[src/rtl/custom_tag_way_array_pkg.sv]
// rtl/custom_tag_way_array_pkg.sv - shared types and PLRU tree helpers for the N-way tag store
package custom_tag_way_array_pkg;

  typedef enum logic [1:0] {
    ST_INIT  = 2'd0,
    ST_IDLE  = 2'd1,
    ST_FLUSH = 2'd2
  } ctrl_state_e;

  localparam int PLRU_MAX_LEVELS = 3;

  function automatic int calc_way_bits(input int way_num);
    return $clog2(way_num);
  endfunction

  // Heap-ordered tree: node n has children 2n+1 (left) and 2n+2 (right); bit 1 points the victim right.
  function automatic logic [6:0] plru_touch(input logic [6:0] bits, input logic [2:0] way,
                                            input int levels);
    logic [6:0] r;
    logic [2:0] nd;
    logic [1:0] bi;
    logic       dir;
    r  = bits;
    nd = '0;
    for (int lvl = 0; lvl < PLRU_MAX_LEVELS; lvl++) begin
      if (lvl < levels) begin
        bi    = 2'(levels - 1 - lvl);
        dir   = way[bi];
        r[nd] = ~dir;
        nd    = 3'(2 * int'(nd) + 1 + int'(dir));
      end
    end
    return r;
  endfunction

  function automatic logic [2:0] plru_victim(input logic [6:0] bits, input int levels);
    logic [2:0] w;
    logic [2:0] nd;
    logic       dir;
    w  = '0;
    nd = '0;
    for (int lvl = 0; lvl < PLRU_MAX_LEVELS; lvl++) begin
      if (lvl < levels) begin
        dir = bits[nd];
        w   = {w[1:0], dir};
        nd  = 3'(2 * int'(nd) + 1 + int'(dir));
      end
    end
    return w;
  endfunction

endpackage

[src/rtl/custom_tag_way_array_if.sv]
// rtl/custom_tag_way_array_if.sv - lookup/fill/invalidate/flush bundle between cache FSM and tag store
interface custom_tag_way_array_if #(
  parameter int TAG_WIDTH = 24,
  parameter int SET_BITS  = 3,
  parameter int WAY_BITS  = 2
);
  logic                 flush_req;
  logic                 busy;
  logic                 lkup_valid;
  logic [SET_BITS-1:0]  lkup_set;
  logic [TAG_WIDTH-1:0] lkup_tag;
  logic                 lkup_hit;
  logic [WAY_BITS-1:0]  lkup_way;
  logic [WAY_BITS-1:0]  victim_way;
  logic                 fill_en;
  logic [SET_BITS-1:0]  fill_set;
  logic [WAY_BITS-1:0]  fill_way;
  logic [TAG_WIDTH-1:0] fill_tag;
  logic                 inv_en;
  logic [SET_BITS-1:0]  inv_set;
  logic [WAY_BITS-1:0]  inv_way;

  modport master (
    output flush_req, lkup_valid, lkup_set, lkup_tag,
    output fill_en, fill_set, fill_way, fill_tag, inv_en, inv_set, inv_way,
    input  busy, lkup_hit, lkup_way, victim_way
  );

  modport slave (
    input  flush_req, lkup_valid, lkup_set, lkup_tag,
    input  fill_en, fill_set, fill_way, fill_tag, inv_en, inv_set, inv_way,
    output busy, lkup_hit, lkup_way, victim_way
  );
endinterface

[src/rtl/custom_plru_tree.sv]
// rtl/custom_plru_tree.sv - per-set tree pseudo-LRU: next bits for a touched way and current victim
module custom_plru_tree
  import custom_tag_way_array_pkg::*;
#(
  parameter int WAY_NUM  = 4,
  parameter int WAY_BITS = 2
) (
  input  logic [WAY_NUM-2:0]  bits,
  input  logic [WAY_BITS-1:0] way,
  output logic [WAY_NUM-2:0]  next_bits,
  output logic [WAY_BITS-1:0] victim
);
  localparam int NODES = WAY_NUM - 1;

  assign next_bits = NODES'(plru_touch(7'(bits), 3'(way), WAY_BITS));
  assign victim    = WAY_BITS'(plru_victim(7'(bits), WAY_BITS));
endmodule

[src/rtl/custom_tag_way_array.sv]
// rtl/custom_tag_way_array.sv - N-way set-associative tag store with sweep controller
// TAG_ARRAY_PLRU_EN selects tree pseudo-LRU; otherwise a global round-robin counter.
module custom_tag_way_array
  import custom_tag_way_array_pkg::*;
#(
  parameter int TAG_WIDTH = 24,
  parameter int SET_BITS  = 3,
  parameter int WAY_NUM   = 4
) (
  input logic                   clk,
  input logic                   rst_n,
  custom_tag_way_array_if.slave bus
);
  localparam int WAY_BITS = calc_way_bits(WAY_NUM);
  localparam int SETS     = 1 << SET_BITS;

  ctrl_state_e          state_q, state_d;
  logic [SET_BITS-1:0]  cnt_q, cnt_d;
  logic                 busy;
  logic                 fill_q, inv_q;
  logic [TAG_WIDTH-1:0] tag_q   [SETS][WAY_NUM];
  logic [WAY_NUM-1:0]   valid_q [SETS];
  logic [WAY_NUM-1:0]   match;
  logic [WAY_BITS-1:0]  hit_way, inv_low, policy_way;
  logic                 any_invalid;

  always_ff @(posedge clk or negedge rst_n) begin
    if (!rst_n) begin
      state_q <= ST_INIT;
      cnt_q   <= '0;
    end else begin
      state_q <= state_d;
      cnt_q   <= cnt_d;
    end
  end

  always_comb begin
    state_d = state_q;
    cnt_d   = cnt_q;
    case (state_q)
      ST_INIT, ST_FLUSH: begin
        cnt_d = cnt_q + SET_BITS'(1);
        if (cnt_q == {SET_BITS{1'b1}}) state_d = ST_IDLE;
      end
      default: begin
        if (bus.flush_req) begin
          state_d = ST_FLUSH;
          cnt_d   = '0;
        end
      end
    endcase
  end

  assign busy     = (state_q != ST_IDLE);
  assign bus.busy = busy;
  assign fill_q   = bus.fill_en && !busy;
  assign inv_q    = bus.inv_en && !busy;

  always_comb begin
    match       = '0;
    hit_way     = '0;
    inv_low     = '0;
    any_invalid = 1'b0;
    for (int w = 0; w < WAY_NUM; w++) begin
      match[w] = valid_q[bus.lkup_set][w] && (tag_q[bus.lkup_set][w] == bus.lkup_tag);
    end
    for (int w = WAY_NUM - 1; w >= 0; w--) begin
      if (match[w]) hit_way = WAY_BITS'(w);
      if (!valid_q[bus.lkup_set][w]) begin
        inv_low     = WAY_BITS'(w);
        any_invalid = 1'b1;
      end
    end
  end

  assign bus.lkup_hit   = bus.lkup_valid && !busy && (|match);
  assign bus.lkup_way   = bus.lkup_hit ? hit_way : '0;
  assign bus.victim_way = any_invalid ? inv_low : policy_way;

  // Tags are never cleared; only the valid bits gate them.
  always_ff @(posedge clk) begin
    if (fill_q) tag_q[bus.fill_set][bus.fill_way] <= bus.fill_tag;
  end

  always_ff @(posedge clk or negedge rst_n) begin
    if (!rst_n) begin
      for (int s = 0; s < SETS; s++) valid_q[s] <= '0;
    end else if (busy) begin
      valid_q[cnt_q] <= '0;
    end else begin
      if (fill_q) valid_q[bus.fill_set][bus.fill_way] <= 1'b1;
      if (inv_q) valid_q[bus.inv_set][bus.inv_way] <= 1'b0;
    end
  end

`ifdef TAG_ARRAY_PLRU_EN
  logic [WAY_NUM-2:0]  plru_q     [SETS];
  logic [WAY_NUM-2:0]  plru_next  [SETS];
  logic [WAY_BITS-1:0] set_victim [SETS];

  // A fill to the set being hit in the same cycle overrides the hit's touch.
  for (genvar s = 0; s < SETS; s++) begin : g_plru
    logic [WAY_BITS-1:0] touch_way;
    assign touch_way = (fill_q && bus.fill_set == SET_BITS'(s)) ? bus.fill_way : bus.lkup_way;
    custom_plru_tree #(.WAY_NUM(WAY_NUM), .WAY_BITS(WAY_BITS)) u_tree (
      .bits      (plru_q[s]),
      .way       (touch_way),
      .next_bits (plru_next[s]),
      .victim    (set_victim[s])
    );
  end

  always_ff @(posedge clk or negedge rst_n) begin
    if (!rst_n) begin
      for (int s = 0; s < SETS; s++) plru_q[s] <= '0;
    end else if (busy) begin
      plru_q[cnt_q] <= '0;
    end else begin
      for (int s = 0; s < SETS; s++) begin
        if ((fill_q && bus.fill_set == SET_BITS'(s)) ||
            (bus.lkup_hit && bus.lkup_set == SET_BITS'(s)))
          plru_q[s] <= plru_next[s];
      end
    end
  end

  assign policy_way = set_victim[bus.lkup_set];
`else
  logic [WAY_BITS-1:0] rr_q;

  always_ff @(posedge clk or negedge rst_n) begin
    if (!rst_n)      rr_q <= '0;
    else if (busy)   rr_q <= '0;
    else if (fill_q) rr_q <= rr_q + WAY_BITS'(1);
  end

  assign policy_way = rr_q;
`endif

endmodule
[src/flat_wrapper.sv]
// flat-port wrapper written by rule: the top's interface ports become plain ports
module custom_tag_way_array_flat import custom_tag_way_array_pkg::*;
#(
  parameter int TAG_WIDTH = 24,
  parameter int SET_BITS  = 3,
  parameter int WAY_NUM   = 4
)
  (clk, rst_n, bus_flush_req, bus_lkup_valid, bus_lkup_set, bus_lkup_tag, bus_fill_en, bus_fill_set, bus_fill_way, bus_fill_tag, bus_inv_en, bus_inv_set, bus_inv_way, bus_busy, bus_lkup_hit, bus_lkup_way, bus_victim_way);
  custom_tag_way_array_if #(.TAG_WIDTH(TAG_WIDTH), .SET_BITS(SET_BITS)) bus_i ();
  input logic clk;
  input logic rst_n;
  input wire logic [$bits(bus_i.flush_req)-1:0] bus_flush_req;
  input wire logic [$bits(bus_i.lkup_valid)-1:0] bus_lkup_valid;
  input wire logic [$bits(bus_i.lkup_set)-1:0] bus_lkup_set;
  input wire logic [$bits(bus_i.lkup_tag)-1:0] bus_lkup_tag;
  input wire logic [$bits(bus_i.fill_en)-1:0] bus_fill_en;
  input wire logic [$bits(bus_i.fill_set)-1:0] bus_fill_set;
  input wire logic [$bits(bus_i.fill_way)-1:0] bus_fill_way;
  input wire logic [$bits(bus_i.fill_tag)-1:0] bus_fill_tag;
  input wire logic [$bits(bus_i.inv_en)-1:0] bus_inv_en;
  input wire logic [$bits(bus_i.inv_set)-1:0] bus_inv_set;
  input wire logic [$bits(bus_i.inv_way)-1:0] bus_inv_way;
  output wire logic [$bits(bus_i.busy)-1:0] bus_busy;
  output wire logic [$bits(bus_i.lkup_hit)-1:0] bus_lkup_hit;
  output wire logic [$bits(bus_i.lkup_way)-1:0] bus_lkup_way;
  output wire logic [$bits(bus_i.victim_way)-1:0] bus_victim_way;
  assign bus_i.flush_req = bus_flush_req;
  assign bus_i.lkup_valid = bus_lkup_valid;
  assign bus_i.lkup_set = bus_lkup_set;
  assign bus_i.lkup_tag = bus_lkup_tag;
  assign bus_i.fill_en = bus_fill_en;
  assign bus_i.fill_set = bus_fill_set;
  assign bus_i.fill_way = bus_fill_way;
  assign bus_i.fill_tag = bus_fill_tag;
  assign bus_i.inv_en = bus_inv_en;
  assign bus_i.inv_set = bus_inv_set;
  assign bus_i.inv_way = bus_inv_way;
  assign bus_busy = bus_i.busy;
  assign bus_lkup_hit = bus_i.lkup_hit;
  assign bus_lkup_way = bus_i.lkup_way;
  assign bus_victim_way = bus_i.victim_way;
  custom_tag_way_array #(.TAG_WIDTH(TAG_WIDTH), .SET_BITS(SET_BITS), .WAY_NUM(WAY_NUM)) u_core (.clk(clk), .rst_n(rst_n), .bus(bus_i));
endmodule
[config.mk]
export PLATFORM = asap7
export DESIGN_NAME = custom_tag_way_array_flat
export DESIGN_NICKNAME = d
export VERILOG_FILES = /design/src/rtl/custom_tag_way_array_pkg.sv /design/src/rtl/custom_tag_way_array_if.sv /design/src/rtl/custom_plru_tree.sv /design/src/rtl/custom_tag_way_array.sv /design/src/flat_wrapper.sv
export SDC_FILE = /design/constraint.sdc
export NUM_CORES = 1
export LEC_CHECK = 0
export ABC_CLOCK_PERIOD_IN_PS = 640
export BUFFER_PORTS_ARGS = -buffer_cell BUFx2_ASAP7_75t_R
export CORE_ASPECT_RATIO = 1.1
export CORE_MARGIN = 1
export CORE_UTILIZATION = 38
export CORNER = TC
export DETAILED_ROUTE_END_ITERATION = 12
export SLEW_MARGIN = 20
export SYNTH_ARGS = -nofsm -noshare
export SYNTH_HDL_FRONTEND = slang
export SYNTH_HIERARCHICAL = 1
export SYNTH_MINIMUM_KEEP_SIZE = 0
export SYNTH_SLANG_ARGS = --single-unit
[constraint.sdc]
# times in ps, capacitances in fF
create_clock -name clk -period 640 [get_ports clk]
set_clock_uncertainty 5 [all_clocks]
set_input_delay 128 -clock clk [delete_from_list [all_inputs] [get_ports clk]]
set_output_delay 128 -clock clk [all_outputs]
set_load 2 [all_outputs]
==> impl_metrics.yaml, run 1 <==
final_layout:
  drive_above_1_share_pct: 23.2
  nNetsFinal: 4608
  postLayoutCoreUtil_pct: 41.3
  final_cell_area_um2: 603
  syn_to_layout_area_delta_pct: 7.77
  n_fill_cell: 7201
  num_antenna_cells: 0
clock_tree:
  ctsLongestPathBuffers: 3
  cts_tree: "built"
  post_cts_hold_buffer_count: 0
  cts_root_buf: "BUFx8_ASAP7_75t_R"
  clk-insertion-delay-late_ps: 106
  cts.sink_count: 807
  worst_setup_hold_path_clk_slew_ps: 20
  cts_inserted_buffers: 46
  htreeDepth: 2
timing:
  post-route-period-util_pct: 103
  final-hold-violation-count: 0
  max_slew.worst_pin.slew_ps: 234
  setup_ws_final_ps: -20.9
  setup_tns_ps: -57.5
  slew_violations: 0
  final_period_minus_worst_setup_slack_ps: 661
  number_of_failing_setup_endpoints_in_the_final_timing_report: 3
  timing.max_slew.rel_slack_pct: 26.7
  fmax_mhz: 1510
  rsz0062_at_grt: "true"
route:
  m3RoutedLength_um: 7760
  top_layer_used: "M5"
  detail_route.vias_per_cell: 8.23
  drt_first_iter_violations: 948
  detail_route.first_pass.iterations: 5
  final_routed_wire_length_divided_by_cell_count_um: 3.28
  vias: 40725
  detail_route.wirelength.m2_um: 6540
  m4_layer_wire_length_in_the_routed_design_um: 1620
  antenna_violating_nets_post_route: 0
  drcViolationCount: 0
  wl_um: 16200
die:
  total_die_area_um2: 1630
  die_y_um: 42.3
  io_pins: 73
  design.core.area_um2: 1460
  initial_utilization_pct: 38.3
  die-width_um: 38.6
  placement_rows: 148
setup_path:
  worst_setup_path_end_kind: "output pin"
  critical_path_class: "in2out"
  worst_ep_required_time_ps: 507
  worstPathArrival_ps: 528
  worstPathMaxFanout: 7
  worstSetupStartpointType: "input port"
yosys:
  synth.ff_latch_count: 807
  synthesis.area_per_instance_um2: 0.124
  synth_top_flop_cell: "DFFHQNx1_ASAP7_75t_R"
  share_of_the_synthesized_area_in_the_top_cell_type_pct: 40.0
  yosys.cell_count.top_type: "AO21x1_ASAP7_75t_R"
  biggest_area_contributors_in_the_synthesized_netlist: "DFFHQNx1_ASAP7_75t_R 40%, AO21x1_ASAP7_75t_R 14%, NOR2x1_ASAP7_75t_R 7.5%, OA211x2_ASAP7_75t_R 6.2%, NAND2x1_ASAP7_75t_R 6.1%"
  syn-instance-count: 4513
  ys_top_cells_by_count: "873 x AO21x1_ASAP7_75t_R, 768 x DFFHQNx1_ASAP7_75t_R, 478 x NOR2x1_ASAP7_75t_R, 448 x INVx1_ASAP7_75t_R, 388 x NAND2x1_ASAP7_75t_R"
  yosys.cell_types.count: 41
  asyncSetResetFlopFracSynth_pct: 4.83
  syn_area_um2: 560
  ys_seq_area_share_pct: 42.6
  synth_area_leader_cell: "DFFHQNx1_ASAP7_75t_R"
  yosys_warnings: 33
placed_design:
  hpwl_um: 10700
  io_buffers: 72
  pre_cts_slack_ps: -52.6
  postPlaceCellArea_um2: 572
  place_congestion: 0.591
run:
  maxCapViolations: 0
pwr:
  power_leakage_nw: 573
  vdd.ir_drop.worst_v: 0.00239
  report.power.total_mw: 4.16
  p_per_area_nw_per_um2: 6900
global_route:
  globalRouteOverflowTotal: 0
  maximum_number_of_pins_on_one_net_before_global_route_repair: 54
  overall_global_routing_resource_usage_pct: 11.4
  number_of_global_route_vias_before_repair: 34260
  grt_pass1_wl_um: 22500
status:
  violated_checks: "negative setup slack"
  run_status: "complete, but fails checks"
hold_path:
  timing.hold.worst.class: "in2async"
==> path summary, 6_finish.rpt <==
kind | cells after the start | startpoint | end | slack, ps
max | 12 | bus_lkup_set[0] | bus_lkup_way[0] | -21
min | 1 | rst_n | u_core/valid_q[22] | 47
max reg2reg | 8 | u_core/state_q[0] | u_core/valid_q[22] | 142
min reg2reg | 1 | u_core/valid_q[1] | u_core/valid_q[1] | 54
max in group asynchronous | 1 | rst_n | u_core/valid_q[31] | 537
min in group clk | 3 | bus_flush_req | u_core/state_q[0] | 51
==> worst max-delay path: stages <==
cell                 delay, ps
BUFx12f_ASAP7_75t_R         15
BUFx12f_ASAP7_75t_R         28
BUFx12f_ASAP7_75t_R         22
NAND2x2_ASAP7_75t_R          8
OA211x2_ASAP7_75t_R         34
OR3x1_ASAP7_75t_R           35
AND3x1_ASAP7_75t_R          21
OR4x1_ASAP7_75t_R           44
OR5x1_ASAP7_75t_R           57
OR4x1_ASAP7_75t_R           47
OA211x2_ASAP7_75t_R         45
BUFx6f_ASAP7_75t_R          21
==> where the power goes <==
| group | switching (mW) | internal [mW] |
|---|---|---|
| Clock | 0.550 | 0.620 |
| Sequential | 0.168 | 1.94 |
| Combinational | 0.408 | 0.478 |
==> layer usage <==
layer,global-route usage (%),vias up
M6,0,0
M2,28.6,23014
M3,23.2,2519
M5,1.50,0
M4,2.33,175
M7,0,-
M1,-,15017
==> what timing repair did <==
item,in CTS,in global routing
endpoints found under the setup margin,3,3
hold endpoints to repair,0,0
setup buffers,13,10
cloned,7,5
pin swaps,21,32
gates resized for setup,101,25
==> area by class of cell <==
cell class	instances	area, um^2	share of cell area, %
Sequential cell	807	239	39.6
Multi-Input combinational cell	2871	274	45.4
Tie cell	39	1.71	0.283
Clock inverter	8	0.991	0.164
Timing Repair Buffer	328	38.9	6.44
Clock buffer	74	18.9	3.13
Tap cell	371	10.8	1.79
Inverter	448	19.7	3.26
==> kinds of logic after synthesis <==
logic type	share of synthesized area, %
AOI/OAI and AO/OA	24.2
other	0.00781
and+or+nand+nor	23.0
buffers and inverters	8.72
xor gates and xnor gates	1.38
DFF	42.6
==> state kept, by name, summed over array words and instances (netlist names) <==
| name | count |
|---|---|
| u_core/state_q | 2 |
| u_core/policy_way | 2 |
| u_core/cnt_q | 3 |
| u_core/valid_q | 32 |
| u_core/tag_q | 768 |
==> placed cells by master (no fill, tap or decap), types with 6 or more instances in the layout <==
cell / Yosys / final
AND2x2_ASAP7_75t_R: 184 / 179
AND3x1_ASAP7_75t_R: 226 / 226
AND4x1_ASAP7_75t_R: 25 / 23
AO21x1_ASAP7_75t_R: 873 / 872
AO221x1_ASAP7_75t_R: 26 / 26
AO32x1_ASAP7_75t_R: 19 / 19
AOI211x1_ASAP7_75t_R: 7 / 7
AOI21x1_ASAP7_75t_R: 33 / 33
BUFx10_ASAP7_75t_R: 0 / 10
BUFx12f_ASAP7_75t_R: 1 / 29
BUFx16f_ASAP7_75t_R: 0 / 49
BUFx2_ASAP7_75t_R: 350 / 74
BUFx3_ASAP7_75t_R: 27 / 146
BUFx4f_ASAP7_75t_R: 3 / 19
BUFx6f_ASAP7_75t_R: 5 / 65
BUFx8_ASAP7_75t_R: 0 / 7
DFFASRHQNx1_ASAP7_75t_R: 39 / 39
DFFHQNx1_ASAP7_75t_R: 768 / 768
INVx1_ASAP7_75t_R: 448 / 446
NAND2x1_ASAP7_75t_R: 388 / 384
NAND3x1_ASAP7_75t_R: 6 / 6
NOR2x1_ASAP7_75t_R: 478 / 476
NOR3x1_ASAP7_75t_R: 9 / 9
OA211x2_ASAP7_75t_R: 296 / 296
OA21x2_ASAP7_75t_R: 85 / 85
OAI21x1_ASAP7_75t_R: 21 / 21
OR2x2_ASAP7_75t_R: 15 / 15
OR3x1_ASAP7_75t_R: 65 / 65
OR4x1_ASAP7_75t_R: 43 / 43
TIEHIx1_ASAP7_75t_R: 1 / 39
XNOR2x2_ASAP7_75t_R: 45 / 45
==> through the flow <==
stage	cells	hold WS, ps
4_1_cts	4929	41.3
3_5_place_dp	4827	54.5
2_1_floorplan	4551	51.9
5_1_grt	4946	41.7
3_3_place_gp	4827	53.6
6_report	4946	46.7
Power figures use the tool's default switching activity.
==> run 2, diff against run 1 <==
Settings changed: SYNTH_HIERARCHICAL 1 to unset, SYNTH_MINIMUM_KEEP_SIZE 0 to unset.
==> impl_metrics.yaml, run 2 <==
die:
  initial_utilization_pct: 38.3
  die-width_um: 38.6
  total_die_area_um2: 1630
  die_y_um: 42.2
  placement_rows: 148
  design.core.area_um2: 1460
  io_pins: 73
setup_path:
  wp_buf_inv: 6
  regToRegEndpoint: "u_core.valid_q[6]"
  critical_path.top_delay_family: "simple AND/OR/NAND/NOR gates"
  worst_setup_path_end_kind: "output pin"
  timing.critical_path.slowest_cell_delay_ps: 47
  critical_path_class: "in2out"
  worst-r2r-cell-count: 7
  worstSetupStartpointType: "input port"
  worstPathMaxFanout: 17
  worstPathArrival_ps: 529
  crit_path_cell_trace: "BUFx12f -> INVx5 -> AND2x4 -> BUFx12f -> BUFx6f -> BUFx3 -> AO21x1 -> OR3x1 -> AOI22x1 -> AND5x1 -> AND4x1 -> AO21x1 -> AND4x1 -> BUFx3"
  setup.reg_to_reg.worst_slack_ps: 118
  r2r_start: "u_core.state_q[0]"
  critical_path.slowest_cell: "AND5x1_ASAP7_75t_R"
  worst_ep_required_time_ps: 507
route:
  antenna_violating_nets_post_route: 0
  final_routed_wire_length_divided_by_cell_count_um: 3.24
  drt_first_iter_violations: 964
  vias: 40738
  drcViolationCount: 0
  detail_route.first_pass.iterations: 6
  wl_um: 15900
  detail_route.vias_per_cell: 8.29
final_layout:
  most-common-layout-cells: "872 x AO21x1_ASAP7_75t_R, 768 x DFFHQNx1_ASAP7_75t_R, 489 x NOR2x1_ASAP7_75t_R, 453 x INVx1_ASAP7_75t_R, 370 x NAND2x1_ASAP7_75t_R"
  drive_above_1_share_pct: 22.1
  final_common_cell: "AO21x1_ASAP7_75t_R"
  num_antenna_cells: 0
  biggestRegsByFlops: "u_core.tag_q (768), u_core.valid_q (32), u_core.cnt_q (3)"
  top_register: "u_core.tag_q"
  largest_reg_flops: 768
  syn_to_layout_area_delta_pct: 6.73
  nNetsFinal: 4574
  final_cell_area_um2: 596
clock_tree:
  clk-insertion-delay-late_ps: 105
  htreeDepth: 2
  worst_setup_hold_path_clk_slew_ps: 16
  cts_tree: "built"
  cts_inserted_buffers: 46
  cts.sink_count: 807
  ctsLongestPathBuffers: 3
  cts_root_buf: "BUFx8_ASAP7_75t_R"
timing:
  final-hold-violation-count: 0
  setup_tns_ps: -43.9
  max_slew.worst_pin.slew_ps: 241
  final_period_minus_worst_setup_slack_ps: 662
  number_of_failing_setup_endpoints_in_the_final_timing_report: 3
  setup_ws_final_ps: -22.0
  fmax_mhz: 1510
  post-route-period-util_pct: 103
  rsz0062_at_grt: "true"
  timing.max_slew.rel_slack_pct: 24.7
  slew_violations: 0
yosys:
  synth_top_flop_cell: "DFFHQNx1_ASAP7_75t_R"
  synth.ff_latch_count: 807
  syn-instance-count: 4497
  yosys_warnings: 1
  synth_area_leader_cell: "DFFHQNx1_ASAP7_75t_R"
  yosys.cell_types.count: 41
  biggest_area_contributors_in_the_synthesized_netlist: "DFFHQNx1_ASAP7_75t_R 40%, AO21x1_ASAP7_75t_R 14%, NOR2x1_ASAP7_75t_R 7.7%, OA211x2_ASAP7_75t_R 6.0%, NAND2x1_ASAP7_75t_R 5.8%"
  yosys.cell_count.top_type: "AO21x1_ASAP7_75t_R"
  asyncSetResetFlopFracSynth_pct: 4.83
  ys_seq_area_share_pct: 42.7
  synthesis.area_per_instance_um2: 0.124
  syn_area_um2: 559
  ys_top_cells_by_count: "872 x AO21x1_ASAP7_75t_R, 768 x DFFHQNx1_ASAP7_75t_R, 491 x NOR2x1_ASAP7_75t_R, 454 x INVx1_ASAP7_75t_R, 370 x NAND2x1_ASAP7_75t_R"
  share_of_the_synthesized_area_in_the_top_cell_type_pct: 40.1
hold_path:
  timing.hold.worst.class: "in2async"
pwr:
  vdd.ir_drop.worst_v: 0.00321
  p_per_area_nw_per_um2: 6890
  power_leakage_nw: 559
  report.power.total_mw: 4.11
placed_design:
  place_congestion: 0.589
  io_buffers: 72
  postPlaceCellArea_um2: 570
  hpwl_um: 10200
run:
  maxCapViolations: 0
global_route:
  overall_global_routing_resource_usage_pct: 11.2
  maximum_number_of_pins_on_one_net_before_global_route_repair: 53
  grt_pass1_wl_um: 22100
  globalRouteOverflowTotal: 0
  number_of_global_route_vias_before_repair: 33929
status:
  run_status: "complete, but fails checks"
  violated_checks: "negative setup slack"
run 2: cell types whose count changed in the layout (fill, tap and decap cells not counted), sizes merged, moves of 10 or more:
| cell | delta |
|---|---|
| OA21 | -29 |
| BUF | -18 |
| NAND2 | -18 |
| NOR2 | +13 |
| AND2 | +11 |
| OA211 | -10 |
run 2: cell type report:
cell class              count  area, um^2
clock buffers              78        18.7
clock inverters             4       0.321
fillers                  7033         862
inverters                 456        20.2
multi-input cells        2851         272
flip-flops and latches    807         239
well taps                 371        10.8
tie cells                  39        1.71
repair buffers            306        34.1
run 2: cell families after synthesis:
| group | Yosys count | synth area share [%] |
|---|---|---|
| simple gates | 1441 | 22.9 |
| compound gates | 1357 | 24.1 |
| buf+inv | 839 | 8.79 |
| flops | 807 | 42.7 |
| xor+xnor | 52 | 1.49 |
| other cells | 1 | 0.00783 |
run 2: worst max-delay path by stage:
stage                               start               to  slack, ps  cells after the start
after floorplan           bus_lkup_set[1]  bus_lkup_way[0]         41                     10
after global placement    bus_lkup_set[0]  bus_lkup_way[1]        -38                     13
after detailed placement  bus_lkup_set[0]  bus_lkup_way[1]        -39                     13
after CTS                 bus_lkup_set[0]  bus_lkup_way[1]         -9                     13
after global routing      bus_lkup_set[1]  bus_lkup_way[1]        -19                     14
final                     bus_lkup_set[1]  bus_lkup_way[1]        -22                     14
run 2: worst register-to-register path: stages (launching register included):
cell,delay (ps)
DFFASRHQNx1_ASAP7_75t_R,76
INVx1_ASAP7_75t_R,35
AND2x2_ASAP7_75t_R,50
AND4x1_ASAP7_75t_R,70
AND2x2_ASAP7_75t_R,73
INVx1_ASAP7_75t_R,123
OA21x2_ASAP7_75t_R,55
AOI21x1_ASAP7_75t_R,13
run 2: stage by stage:
stage          hold WS, ps  utilization, %  instances  setup slack [ps]
2_1_floorplan         58.6               -       4535              40.9
3_3_place_gp          59.8            39.1       4806             -38.5
3_5_place_dp          59.8            39.1       4806             -39.3
4_1_cts               39.1            40.8       4903             -8.51
5_1_grt               41.3            40.9       4912             -19.0
6_report              45.9            40.9       4912             -22.0
run 2: power by group:
| part | total, mW | internal [mW] | switching (mW) | leakage, nW |
|---|---|---|---|---|
| Clock | 1.14 | 0.602 | 0.539 | 28.9 |
| Sequential | 2.10 | 1.94 | 0.168 | 172 |
| Combinational | 0.866 | 0.467 | 0.399 | 358 |
| Total | 4.11 | 3.00 | 1.11 | 559 |
run 2: timing repair:
action	4_1_cts	5_1_grt
endpoints found under the hold margin	0	0
setup buffers	7	2
pin swaps	9	10
endpoints found under the setup margin	3	3
hold buffers	0	0
gates cloned	8	7
gates resized for setup	70	15
run 2: layer usage:
metal / vias up / GRT usage, % / routed length (um)
M7: - / 0 / 4
M6: 2 / 0 / 1
M5: 6 / 1.51 / 272
M4: 176 / 2.93 / 1920
M3: 2665 / 22.5 / 7480
M2: 22977 / 27.9 / 6250
M1: 14912 / - / -
==> run 3, diff against run 2 <==
Settings changed: ABC_AREA set to 1.
==> impl_metrics.yaml, run 3 <==
status:
  run_status: "complete, but fails checks"
  violated_checks: "negative setup slack"
route:
  final_routed_wire_length_divided_by_cell_count_um: 3.09
  detail_route.wirelength.m2_um: 7470
  m4_layer_wire_length_in_the_routed_design_um: 1860
  antenna_violating_nets_post_route: 0
  top_layer_used: "M7"
  drcViolationCount: 0
  vias: 49436
  detail_route.vias_per_cell: 7.94
  drt_first_iter_violations: 918
  wl_um: 19200
  m3RoutedLength_um: 9500
  detail_route.first_pass.iterations: 5
setup_path:
  critPathMostFrequentCell: "NAND2x1_ASAP7_75t_R"
  timing.critical_path.slowest_cell_delay_ps: 31
  worstSetupStartpointType: "input port"
  worstPathArrival_ps: 523
  crit_path_cell_trace: "BUFx16f -> BUFx6f -> BUFx12f -> BUFx3 -> BUFx12f -> AOI21x1 -> NAND2x1 -> INVx1 -> OAI21x1 -> AOI21x1 -> NOR2x1 -> NAND2x1 -> NOR2x1 -> NAND2x1 -> NOR2x1 -> NAND2x1 -> BUFx3 -> AOI211x1 -> BUFx3"
  critical_path_class: "in2out"
  critical_path.slowest_cell: "BUFx3_ASAP7_75t_R"
  worstPathMaxFanout: 20
  worst_ep_required_time_ps: 507
  worst_setup_path_end_kind: "output pin"
yosys:
  biggest_area_contributors_in_the_synthesized_netlist: "DFFHQNx1_ASAP7_75t_R 33%, NOR2x1_ASAP7_75t_R 12%, NAND2x1_ASAP7_75t_R 9.3%, OAI21x1_ASAP7_75t_R 8.3%, AOI21x1_ASAP7_75t_R 8.2%"
  synth_comb_area_leader: "compound AO/OA/AOI/OAI gates"
  share_of_the_synthesized_area_in_the_top_cell_type_pct: 32.6
  syn-instance-count: 5713
  asyncSetResetFlopFracSynth_pct: 4.83
  yosys.cell_count.top_type: "NOR2x1_ASAP7_75t_R"
  adder_and_majority_gate_portion_of_the_synthesized_area_pct: 0
  post_synth_xor_area_fraction_pct: 0.467
  synthesis.area_per_instance_um2: 0.120
  synth_area_leader_cell: "DFFHQNx1_ASAP7_75t_R"
  synth.ff_latch_count: 807
  syn_area_um2: 687
  ys_seq_area_share_pct: 34.8
  fraction_of_the_mapped_netlist_area_in_compound_gates_pct: 28.1
  ys_top_cells_by_count: "961 x NOR2x1_ASAP7_75t_R, 768 x DFFHQNx1_ASAP7_75t_R, 734 x NAND2x1_ASAP7_75t_R, 608 x AO21x1_ASAP7_75t_R, 533 x INVx1_ASAP7_75t_R"
  yosys_warnings: 1
  yosys.area_share.simple_pct: 27.5
  synth_top_flop_cell: "DFFHQNx1_ASAP7_75t_R"
  yosys.cell_types.count: 34
placed_design:
  place_congestion: 0.585
  io_buffers: 72
  hpwl_um: 13000
clock_tree:
  cts_inserted_buffers: 47
  post_cts_hold_buffer_count: 0
  cts_tree: "built"
  htreeDepth: 2
  cts.sink_count: 807
  worst_setup_hold_path_clk_slew_ps: 17
  clk-insertion-delay-late_ps: 96
  cts_root_buf: "BUFx16f_ASAP7_75t_R"
  ctsLongestPathBuffers: 3
pwr:
  power_leakage_nw: 646
  report.power.total_mw: 4.74
  vdd.ir_drop.worst_v: 0.00263
  p_per_area_nw_per_um2: 6420
timing:
  fmax_mhz: 1530
  rsz0062_at_grt: "true"
  max_slew.worst_pin.slew_ps: 229
  setup_ws_final_ps: -15.6
  post-route-period-util_pct: 102
  final-hold-violation-count: 0
  final_period_minus_worst_setup_slack_ps: 656
  setup_tns_ps: -34.5
  number_of_failing_setup_endpoints_in_the_final_timing_report: 3
  slew_violations: 0
  timing.max_slew.rel_slack_pct: 28.4
global_route:
  overall_global_routing_resource_usage_pct: 11.4
  globalRouteOverflowTotal: 0
  number_of_global_route_vias_before_repair: 42534
  maximum_number_of_pins_on_one_net_before_global_route_repair: 50
  grt_pass1_wl_um: 27100
final_layout:
  final_common_cell: "NOR2x1_ASAP7_75t_R"
  nNetsFinal: 5843
  syn_to_layout_area_delta_pct: 7.54
  biggestRegsByFlops: "u_core.tag_q (768), u_core.valid_q (32), u_core.cnt_q (3)"
  drive_above_1_share_pct: 14.9
  num_antenna_cells: 0
  most-common-layout-cells: "957 x NOR2x1_ASAP7_75t_R, 768 x DFFHQNx1_ASAP7_75t_R, 723 x NAND2x1_ASAP7_75t_R, 608 x AO21x1_ASAP7_75t_R, 529 x INVx1_ASAP7_75t_R"
  top_register: "u_core.tag_q"
  n_fill_cell: 8813
  largest_reg_flops: 768
die:
  placement_rows: 164
  die_y_um: 46.6
  io_pins: 73
  initial_utilization_pct: 38.3
  total_die_area_um2: 1980
  die-width_um: 42.5
  design.core.area_um2: 1790
hold_path:
  timing.hold.worst.class: "in2reg"
run:
  maxCapViolations: 0
run 3: cell types whose count changed after synthesis, moves of 95 or more:
cell | previous run | this run
OAI21x1_ASAP7_75t_R | 20 | 489
AOI21x1_ASAP7_75t_R | 38 | 483
OA211x2_ASAP7_75t_R | 286 | 3
OA21x2_ASAP7_75t_R | 56 | 197
NAND2x1_ASAP7_75t_R | 370 | 734
NOR2x1_ASAP7_75t_R | 491 | 961
AND2x2_ASAP7_75t_R | 194 | 99
AO21x1_ASAP7_75t_R | 872 | 608
run 3: timing repair:
| item | 4_1_cts | 5_1_grt |
|---|---|---|
| resized for setup | 43 | 40 |
| setup buffers | 13 | 29 |
| pin swaps | 19 | 34 |
| endpoints found under the setup margin | 3 | 3 |
| cloned | 4 | 4 |
run 3: path summary, 6_finish.rpt:
| path | slack [ps] | cells past startpoint | end | from |
|---|---|---|---|---|
| hold reg to reg | 58 | 1 | u_core.valid_q[23] | u_core.valid_q[23] |
| max in group asynchronous | 526 | 1 | u_core.valid_q[7] | rst_n |
| min in group asynchronous | 58 | 1 | u_core.state_q[0] | rst_n |
| setup reg to reg | 102 | 7 | u_core.valid_q[4] | u_core.state_q[0] |
| hold / removal | 52 | 2 | u_core.state_q[1] | bus_flush_req |
| setup / recovery | -16 | 19 | bus_lkup_way[1] | bus_lkup_set[0] |
run 3: cells by family (layout without fill, tap and decap cells):
family                 count (synthesis)  in the layout
AO/OA/AOI/OAI                       1810           1810
XOR/XNOR                              20             20
buffers and inverters                995           1058
flip-flops                           807            807
other                                  1             39
AND/OR/NAND/NOR                     2080           2080
run 3: per-stage QoR:
| step | hold WS, ps | util, % | std cells | instance area, um^2 | worst slack, ps |
|---|---|---|---|---|---|
| after CTS | 38.0 | 40.9 | 6192 | 733 | 2.29 |
| after global routing | 44.4 | 41.2 | 6225 | 739 | -16.3 |
| after global placement | 57.4 | 39.2 | 6089 | 703 | -16.6 |
| final | 51.8 | 41.2 | 6225 | 739 | -15.6 |
| after floorplan | 54.5 | - | 5751 | 689 | 90.0 |
| after detailed placement | 57.2 | 39.2 | 6089 | 703 | -18.4 |
run 3: report_power, final:
group          leakage [nW]  internal, mW  switching, mW  total (mW)
registers               172          1.95          0.196        2.15
logic                   434         0.535          0.641        1.18
clock network          39.9         0.846          0.570        1.42
run 3: routing by layer:
layer	global-route usage [%]	up-vias
M7	0	-
M6	0	2
M5	1.64	6
M4	2.48	199
M3	23.8	2726
M2	27.1	28091
M1	-	18412
run 3: final cells by class:
class / count / area (um^2) / area share [%]
multi-input cells: 3910 / 386 / 52.2
flip-flops and latches: 807 / 239 / 32.3
repair buffers: 433 / 50.1 / 6.78
clock buffers: 77 / 24.4 / 3.31
inverters: 536 / 24.0 / 3.25
well taps: 411 / 12.0 / 1.62
tie cells: 39 / 1.71 / 0.231
clock inverters: 10 / 1.40 / 0.189
repair inverters: 2 / 0.510 / 0.0691
run 3: worst max-delay path: cells and delay by family:
kind / cells / cell delay (ps)
buf+inv: 8 / 176
simple gates: 7 / 107
compound gates: 4 / 83
